[src/rtl/safety_eoc_monitor_pkg.sv]
// Shared register map, summary bit positions, FSM state and per-hart status
// record for the end-of-computation monitor.
package safety_eoc_monitor_pkg;

   localparam int unsigned STATUS_BASE    = 'h00;
   localparam int unsigned CTRL_OFFSET    = 'h40;
   localparam int unsigned TIMEOUT_OFFSET = 'h44;
   localparam int unsigned SUMMARY_OFFSET = 'h48;
   localparam int unsigned COUNT_OFFSET   = 'h4C;

   localparam int unsigned SUM_ALL_DONE_BIT = 31;
   localparam int unsigned SUM_TIMEOUT_BIT  = 30;
   localparam int unsigned SUM_FAIL_BIT     = 29;

   localparam int unsigned CTRL_TMO_EN_BIT = 0;
   localparam int unsigned CTRL_CLEAR_BIT  = 1;

   typedef enum logic [1:0] {
      ST_IDLE,
      ST_RUN,
      ST_DONE,
      ST_TIMEOUT
   } eoc_state_e;

   typedef struct packed {
      logic        done;
      logic [30:0] code;
   } status_t;

endpackage

[src/rtl/safety_eoc_slot.sv]
// Per-hart sticky status latch: the first accepted report is held until a
// clear or reset.
module safety_eoc_slot
   import safety_eoc_monitor_pkg::*;
(
   input  logic        clk_i,
   input  logic        rst_ni,
   input  logic        wr_i,
   input  logic        clr_i,
   input  logic [30:0] code_i,
   output status_t     status_o
);

   status_t status_q, status_d;

   always_comb begin
      status_d = status_q;
      if (clr_i) begin
         status_d = '0;
      end else if (wr_i && !status_q.done) begin
         status_d.done = 1'b1;
         status_d.code = code_i;
      end
   end

   always_ff @(posedge clk_i or negedge rst_ni) begin
      if (!rst_ni) status_q <= '0;
      else         status_q <= status_d;
   end

   assign status_o = status_q;

endmodule

[src/rtl/safety_eoc_monitor.sv]
// Aggregates per-hart completion reports behind a register port and raises
// summary EOC/fail status with an optional timeout watchdog.
//
// state      | meaning
// -----------+------------------------------------------------------------
// ST_IDLE    | nothing reported, watchdog not armed
// ST_RUN     | at least one report or watchdog armed; counter runs if tmo_en
// ST_DONE    | every hart reported (terminal until clear)
// ST_TIMEOUT | watchdog expired before all harts reported (terminal)
module safety_eoc_monitor
   import safety_eoc_monitor_pkg::*;
#(
   parameter int unsigned NumHarts       = 4,
   parameter int unsigned AddrWidth      = 8,
   parameter int unsigned CntWidth       = 32,
   parameter logic [31:0] DefaultTimeout = 32'hFFFF_FFFF
) (
   input  logic                 clk_i,
   input  logic                 rst_ni,
   input  logic                 req_i,
   input  logic                 we_i,
   input  logic [AddrWidth-1:0] addr_i,
   input  logic [31:0]          wdata_i,
   output logic                 gnt_o,
   output logic                 rvalid_o,
   output logic [31:0]          rdata_o,
   output logic                 err_o,
   output logic                 eoc_o,
   output logic                 fail_o,
   output logic                 irq_o
);

   localparam int unsigned CmpW = (CntWidth > 32) ? CntWidth : 32;

   eoc_state_e          state_q, state_d;
   logic                tmo_en_q, tmo_en_d;
   logic [31:0]         timeout_q, timeout_d;
   logic [CntWidth-1:0] count_q, count_d;
   logic                rvalid_q, err_q, eoc_q, irq_q;
   logic                err_d, eoc_d, irq_d;
   logic [31:0]         rdata_q, rdata_d;

   status_t             slot [NumHarts];
   logic [NumHarts-1:0] sel_status, slot_wr, done_vec, done_next;
   status_t             rd_status;
   logic                any_code, sel_ctrl, sel_tmo, sel_sum, sel_cnt;
   logic                acc_err, wr_ok, clear, terminal, tmo_arm, expired;
   logic [31:0]         sum_word;

   for (genvar h = 0; h < NumHarts; h++) begin : g_slot
      safety_eoc_slot u_slot (
         .clk_i    (clk_i),
         .rst_ni   (rst_ni),
         .wr_i     (slot_wr[h]),
         .clr_i    (clear),
         .code_i   (wdata_i[30:0]),
         .status_o (slot[h])
      );
   end

   assign gnt_o  = req_i;
   assign fail_o = eoc_q && ((state_q == ST_TIMEOUT) || any_code);

   always_comb begin
      sel_status = '0;
      done_vec   = '0;
      rd_status  = '0;
      any_code   = 1'b0;
      for (int h = 0; h < NumHarts; h++) begin
         sel_status[h] = (addr_i == AddrWidth'(STATUS_BASE + 4 * h));
         done_vec[h]   = slot[h].done;
         any_code      = any_code | (|slot[h].code);
         if (sel_status[h]) rd_status = slot[h];
      end
      sel_ctrl = (addr_i == AddrWidth'(CTRL_OFFSET));
      sel_tmo  = (addr_i == AddrWidth'(TIMEOUT_OFFSET));
      sel_sum  = (addr_i == AddrWidth'(SUMMARY_OFFSET));
      sel_cnt  = (addr_i == AddrWidth'(COUNT_OFFSET));
      // Exact offset matches also reject misaligned addresses.
      acc_err  = !((|sel_status) || sel_ctrl || sel_tmo || sel_sum || sel_cnt) ||
                 (we_i && (sel_sum || sel_cnt));
      wr_ok    = req_i && we_i && !acc_err;
      clear    = wr_ok && sel_ctrl && wdata_i[CTRL_CLEAR_BIT];
      terminal = (state_q == ST_DONE) || (state_q == ST_TIMEOUT);
      tmo_arm  = wr_ok && sel_ctrl && wdata_i[CTRL_TMO_EN_BIT];
      expired  = tmo_en_q && (CmpW'(count_q) >= CmpW'(timeout_q));

      for (int h = 0; h < NumHarts; h++) begin
         slot_wr[h] = wr_ok && sel_status[h] && wdata_i[31] && !terminal && !clear;
      end
      done_next = done_vec | slot_wr;

      tmo_en_d  = (wr_ok && sel_ctrl) ? wdata_i[CTRL_TMO_EN_BIT] : tmo_en_q;
      timeout_d = (wr_ok && sel_tmo) ? wdata_i : timeout_q;

      state_d = state_q;
      if (clear) begin
         state_d = tmo_en_d ? ST_RUN : ST_IDLE;
      end else begin
         case (state_q)
            ST_IDLE: begin
               if (&done_next)                state_d = ST_DONE;
               else if ((|slot_wr) || tmo_arm) state_d = ST_RUN;
            end
            ST_RUN: begin
               if (&done_next)   state_d = ST_DONE;
               else if (expired) state_d = ST_TIMEOUT;
            end
            default: state_d = state_q;
         endcase
      end

      count_d = count_q;
      if (clear) begin
         count_d = '0;
      end else if ((state_q == ST_RUN) && (state_d == ST_RUN) && tmo_en_q &&
                   (count_q != '1)) begin
         count_d = count_q + 1'b1;
      end

      eoc_d = (state_d == ST_DONE) || (state_d == ST_TIMEOUT);
      irq_d = eoc_d && (state_d != state_q);

      sum_word                   = '0;
      sum_word[NumHarts-1:0]     = done_vec;
      sum_word[SUM_ALL_DONE_BIT] = &done_vec;
      sum_word[SUM_TIMEOUT_BIT]  = (state_q == ST_TIMEOUT);
      sum_word[SUM_FAIL_BIT]     = fail_o;

      err_d   = req_i && acc_err;
      rdata_d = '0;
      if (req_i && !we_i && !acc_err) begin
         if (|sel_status)  rdata_d = rd_status;
         else if (sel_ctrl) rdata_d = {31'b0, tmo_en_q};
         else if (sel_tmo)  rdata_d = timeout_q;
         else if (sel_sum)  rdata_d = sum_word;
         else               rdata_d = 32'(count_q);
      end
   end

   always_ff @(posedge clk_i or negedge rst_ni) begin
      if (!rst_ni) begin
         state_q   <= ST_IDLE;
         tmo_en_q  <= 1'b0;
         timeout_q <= DefaultTimeout;
         count_q   <= '0;
         rvalid_q  <= 1'b0;
         rdata_q   <= '0;
         err_q     <= 1'b0;
         eoc_q     <= 1'b0;
         irq_q     <= 1'b0;
      end else begin
         state_q   <= state_d;
         tmo_en_q  <= tmo_en_d;
         timeout_q <= timeout_d;
         count_q   <= count_d;
         rvalid_q  <= req_i;
         rdata_q   <= rdata_d;
         err_q     <= err_d;
         eoc_q     <= eoc_d;
         irq_q     <= irq_d;
      end
   end

   assign rvalid_o = rvalid_q;
   assign rdata_o  = rdata_q;
   assign err_o    = err_q;
   assign eoc_o    = eoc_q;
   assign irq_o    = irq_q;

endmodule

[config.mk]
export PLATFORM = asap7
export DESIGN_NAME = safety_eoc_monitor
export DESIGN_NICKNAME = d
export VERILOG_FILES = /design/src/rtl/safety_eoc_monitor_pkg.sv /design/src/rtl/safety_eoc_slot.sv /design/src/rtl/safety_eoc_monitor.sv
export SDC_FILE = /design/constraint.sdc
export NUM_CORES = 1
export LEC_CHECK = 0
export ABC_AREA = 1
export BUFFER_PORTS_ARGS = -buffer_cell BUFx2_ASAP7_75t_R
export CAP_MARGIN = 20
export CORE_MARGIN = 2
export CORE_UTILIZATION = 40
export CORNER = TC
export CTS_CLUSTER_DIAMETER = 5
export DETAILED_ROUTE_END_ITERATION = 10
export GPL_ROUTABILITY_DRIVEN = 0
export SYNTH_ARGS = -nofsm -noshare
export SYNTH_HDL_FRONTEND = slang
export SYNTH_SLANG_ARGS = --single-unit
export TNS_END_PERCENT = 5
[constraint.sdc]
# times in ps, capacitances in fF
create_clock -name clk_i -period 1540 [get_ports clk_i]
set_input_delay 462 -clock clk_i [delete_from_list [all_inputs] [get_ports clk_i]]
set_output_delay 462 -clock clk_i [all_outputs]
set_load 1 [all_outputs]
==> metrics, run 1 <==
status=finished, violations left; failing checks=slew limit; min-delay worst type=register to register; count of pins over their slew limit=25; Critical Path AT=1090 ps; Max H-tree Level=2; Routed Wire Length=5130 um; Iter 0 DRT Violations=394; syn avg cell area=0.137 um^2; share of layout cells above drive strength 1=14.9%; CP endpoint kind=register; maximum number of pins on one net before global-route repair=129; CTS sink cnt=230; Required @ worst endpoint=1618 ps; Die X=26.1 um; synthesized instance count=1424; Die H=26.1 um; crit path buf inv count=4; maximum VDD drop=1100 uV; # Post-CTS Setup Buffers=0; worst setup skew after layout=8.83 ps; antenna cells=0; most common cell after layout, fill and taps aside=INVx1; Initial Util=40.6%; DR pass1 iterations=4; Cell Area, Synth=196 um^2; die area=682 um^2; Worst-path clk slew=11 ps; sequential share of the synthesized area=44.6%; fmax=988 MHz; final number of hold-violating endpoints=0; final routed DRC violation total=0; critical path launch point type=input pin; synth-to-layout area growth=15.8%; overall routing resource usage=8.92%; Port Buffer Count=81; io pins=82; most frequent cells in the layout=276 x INVx1, 230 x DFFASRHQNx1, 230 x TIEHIx1; Worst Tran Pin Value=342 ps; Rel. slew slack=-6.97%; Ys Warns=1; GRT overflow=0; PwrDens=1770 nW/um^2; Post-layout nets=1737; Max FO, Critical Path=34; Leakage=180 nW; final hold slack=71.1 ps; # hold bufs at CTS=0; Root Buffer=BUFx8; fill count=2500; Rows=81; Critical-path top delay cell=INVx3; dpl hpwl=3550 um; synthesized flop and latch total=230; WL M4=567 um; fin crit share=65.8%; DR WL/cell=2.73 um; kind of cell adding the most delay to the critical path=simple AND/OR/NAND/NOR gates; Max-Cap Viols=0; CTS max path bufs=3; WL M2=1850 um; Num CTS Buffers=37; PostCTS Resize Cnt=0; vias post-DR=14900; Synth cell types=34; max incr delay on CP=77 ps; cell mode on critical path=OAI21x1; Crit Path Category=input pin to register; setup tns final=0 ps; vias in the first global route=13100; first-pass GRT wire length=7690 um; RSZ-0062 raised after global routing=false; Worst-Skew Late Latency=92 ps; Final Critical Period=1013 ps; worst path cell trace=BUFx2, NOR2x1, NAND3x1, OAI21x1, OAI21x1, NOR2x2, NAND2x2, INVx2, NAND2x2, INVx3, NOR2x2, OAI21x1, NAND2x2, OAI21x1, BUFx3, NAND2x1, NAND2x1; Final setup viols=0; CTS tree=built; area of the core=482 um^2; WL M3=2540 um; vias per cell=7.92; antenna-violating nets left=0
## synth_stat cells
cell type,count,share of area (%)
INVx1,276,6.2
DFFASRHQNx1,230,45
AO32x1,150,8.9
NAND2x1,116,5.2
AND3x1,104,4.7
BUFx2,90,3.4
AO21x1,83,3.7
AOI21x1,69,4.1
NOR2x1,64,2.9
OAI21x1,35,2.1
AOI221x1,33,3.4
AND4x1,31,1.6
NAND2x2,26,1.9
AND2x2,21,0.94
XOR2x2,14,1.1
OA21x2,11,0.57
MAJx2,7,0.47
NAND3x1,7,0.57
NOR2x2,7,0.52
NOR3x1,7,0.57
AOI22x1,6,0.45
OR3x1,6,0.27
AND5x1,5,0.30
INVx2,5,0.15
XNOR2x2,5,0.41
OR4x1,4,0.21
AO221x1,3,0.22
BUFx3,2,0.089
OR5x1,2,0.12
AO22x1,1,0.067
BUFx12f,1,0.13
INVx3,1,0.037
OAI22x1,1,0.075
TIEHIx1,1,0.022
## flip-flops by register name (all words and copies together) (netlist names), 32 cells and up
name                    count
g_slot.u_slot.status_o    128
rdata_o                    32
timeout_q                  32
count_q                    32
## cell type report
| type | instances | area, um^2 | area share [%] |
|---|---|---|---|
| clock buffer | 50 | 13.7 | 6.07 |
| clock inverter | 15 | 2.11 | 0.933 |
| inverter | 282 | 12.4 | 5.49 |
| multi-input combinational | 818 | 89.0 | 39.3 |
| sequential | 230 | 87.2 | 38.5 |
| tap | 162 | 4.72 | 2.09 |
| tie | 230 | 10.1 | 4.44 |
| timing repair buffer | 94 | 7.29 | 3.22 |
## cell families after synthesis
logic type	Yosys count	synth area share (%)
other	1	0.0224
AND/OR/NAND/NOR	400	19.8
adder cells (fa/ha/maj)	7	0.470
XOR/XNOR	19	1.56
flip-flops	230	44.6
buffers and inverters	375	9.94
AO/OA/AOI/OAI	392	23.7
## worst min-delay path: cells and delay by family (launching register included)
family                 cells  cell delay, ps
flip-flops                 1              54
buffers and inverters      1              11
AO/OA/AOI/OAI              1              19
## stage by stage
stage	worst slack [ps]	area, um^2	cells	total power (W)	util [%]
2_1_floorplan	600	206	1653	0.000106	-
3_3_place_gp	460	211	1815	0.000115	43.7
3_5_place_dp	451	211	1816	0.000115	43.7
4_1_cts	545	227	1881	0.000402	47.0
5_1_grt	512	227	1881	0.000411	47.0
6_report	527	227	1881	0.000401	47.0
## layer usage
layer	track usage (%)	part of all wire, %	vias to the layer above
M1	-	-	5222
M2	21.3	36	8516
M3	17.9	49	1029
M4	2.02	11	130
M5	2.34	3.4	0
M6	0	0	0
M7	0	0	-
## worst paths after layout
path                                          startpoint                             to  slack [ps]  depth (start not counted)
max                                            addr_i[7]                     count_q[1]         527                         17
min reg2reg                g_slot[1].u_slot.status_o[17]  g_slot[1].u_slot.status_o[17]          71                          2
min in group asynchronous                         rst_ni   g_slot[1].u_slot.status_o[4]         373                          1
max reg2reg                                        eoc_o   g_slot[2].u_slot.status_o[1]        1002                          6
min                        g_slot[1].u_slot.status_o[17]  g_slot[1].u_slot.status_o[17]          71                          2
max in group asynchronous                         rst_ni                  timeout_q[16]         913                          2
## report_power, final
group	switching [W]	internal [W]
clock network	0.0000962	0.000191
logic	0.0000131	0.00000256
registers	0.0000000617	0.0000971
total	0.000109	0.000291
Power figures use the tool's default switching activity.
==> run 2: changes to the inputs <==
clock period = 810 ps   (was 1540 ps; I/O delays follow)
==> run 2 against run 1 <==
Compared with the run above:
- final area decreased by 0.17%
- largest power group unchanged
- first-iteration DRC count fell by 7.1%
- the run still ends with slew limit unresolved
- sequential power is 90% higher
- total power rose by 83%
- routed wire length decreased by 0.12%
- non-clock buffer count is 7 higher
- final cell count is 0.37% higher
- setup slack worse by 350 ps
- largest cell class unchanged
- via count barely moved
- register-to-register slack worse by 680 ps
==> metrics, run 2 (synthesis results as in run 1) <==
Routed Wire Length=5120 um (was 5130 um); die area=682 um^2 (unchanged); # hold bufs at CTS=0 (unchanged); Post-layout nets=1743 (was 1737); total power=0.000734 W (was 0.000401 W); Leakage=180 nW (about the same); most frequent cells in the layout=276 x INVx1, 230 x DFFASRHQNx1, 230 x TIEHIx1 (unchanged); CTS tree=built (unchanged); maximum number of pins on one net before global-route repair=138 (was 129); DR pass1 iterations=4 (unchanged); share of layout cells above drive strength 1=15.2% (was 14.9%); DR WL/cell=2.71 um (was 2.73 um); Critical Path AT=713 ps (was 1090 ps); Iter 0 DRT Violations=366 (was 394); Rel. slew slack=-1.51% (was -6.97%); WL M2=1800 um (was 1850 um); Final Critical Period=636 ps; Rows=81 (unchanged); maximum VDD drop=2000 uV (was 1100 uV); CTS sink cnt=230 (unchanged); final number of hold-violating endpoints=0 (unchanged); worst setup skew after layout=9.02 ps (was 8.83 ps); Max FO, Critical Path=24 (was 34); fmax=1570 MHz; vias post-DR=14900 (about the same); antenna-violating nets left=0 (unchanged); io pins=82 (unchanged); most common cell after layout, fill and taps aside=INVx1 (unchanged); setup tns final=0 ps (unchanged); CTS max path bufs=3 (unchanged); final routed DRC violation total=0 (unchanged); RSZ-0062 raised after global routing=false (unchanged); Initial Util=40.6% (unchanged); first-pass GRT wire length=7670 um (was 7690 um); # Post-CTS Setup Buffers=0 (unchanged); Num CTS Buffers=36 (was 37); dpl cells=1823 (was 1816); Die H=26.1 um (unchanged); Largest register FFs=128 (unchanged); Worst-Skew Late Latency=91 ps (was 92 ps); Layout Cells excl Fill=1888 (was 1881); Final setup viols=0 (unchanged); antenna cells=0 (unchanged); vias per cell=7.89 (was 7.92); WL M4=582 um (was 567 um); overall routing resource usage=8.90% (was 8.92%); GRT overflow=0 (unchanged); vias in the first global route=13300 (was 13100); dpl hpwl=3540 um (was 3550 um); status=finished, violations left (unchanged); CP endpoint kind=register (unchanged); Root Buffer=BUFx8 (unchanged); final hold slack=70.5 ps (was 71.1 ps); fin crit share=78.5%; Max H-tree Level=2 (unchanged); WL M3=2530 um (was 2540 um); Required @ worst endpoint=888 ps (was 1618 ps); critical path launch point type=input pin (unchanged); Worst-path clk slew=11 ps (about the same); Crit Path Category=input pin to register (unchanged); min-delay worst type=register to register (unchanged); Worst Tran Pin Value=325 ps (was 342 ps); Die X=26.1 um (unchanged); synth-to-layout area growth=15.6% (was 15.8%); PostCTS Resize Cnt=0 (unchanged); Max-Cap Viols=0 (unchanged); area of the core=482 um^2 (unchanged); failing checks=slew limit (unchanged); Port Buffer Count=81 (unchanged); PwrDens=3240 nW/um^2 (was 1770 nW/um^2); count of pins over their slew limit=22 (was 25)
[run 2: cell type report]
cell class	count	area [um^2]
multi-input cells	818	89.0
well taps	162	4.72
inverters	282	12.4
tie cells	230	10.1
repair buffers	101	7.90
clock buffers	50	12.9
fillers	2455	256
clock inverters	15	1.95
flip-flops and latches	230	87.2
[run 2: worst paths after layout]
check / start / end / slack, ps / cells past startpoint
max: addr_i[0] / count_q[21] / 174 / 17
min: g_slot[1].u_slot.status_o[29] / g_slot[1].u_slot.status_o[29] / 70 / 2
max reg2reg: count_q[31] / count_q[21] / 319 / 16
min reg2reg: g_slot[1].u_slot.status_o[29] / g_slot[1].u_slot.status_o[29] / 70 / 2
max in group asynchronous: rst_ni / g_slot[2].u_slot.status_o[21] / 471 / 2
min in group asynchronous: rst_ni / g_slot[2].u_slot.status_o[31] / 166 / 1
[run 2: per-stage QoR]
stage | util, % | worst slack, ps | cell area [um^2]
final | 46.9 | 174 | 226
after global placement | 43.8 | 88.8 | 211
after global routing | 46.9 | 154 | 226
after floorplan | - | 194 | 206
after CTS | 46.9 | 173 | 226
after detailed placement | 43.8 | 84.8 | 211
[run 2: report_power, final]
group,internal [W],switching (W)
logic,0.00000498,0.0000250
clock network,0.000340,0.000178
registers,0.000185,0.000000116
[run 2: critical path, stage by stage]
cell     delay [ps]
BUFx2            17
NOR2x2           22
NAND3x1          29
OAI21x1          25
OAI21x1          34
NOR2x2           23
NAND2x2          24
INVx2            14
NAND2x2          16
INVx3            39
NOR2x2           26
OAI21x1          20
NAND2x2          51
OAI21x1          19
BUFx3            56
NAND2x2          28
NAND2x2          10
[run 2: routing by layer]
metal / vias to the layer above / track usage (%) / part of all wire (%)
M7: - / 0 / 0
M6: 0 / 0 / 0
M5: 2 / 2.82 / 4.2
M4: 150 / 2.49 / 11
M3: 1066 / 17.9 / 49
M2: 8437 / 20.4 / 35
M1: 5235 / - / -
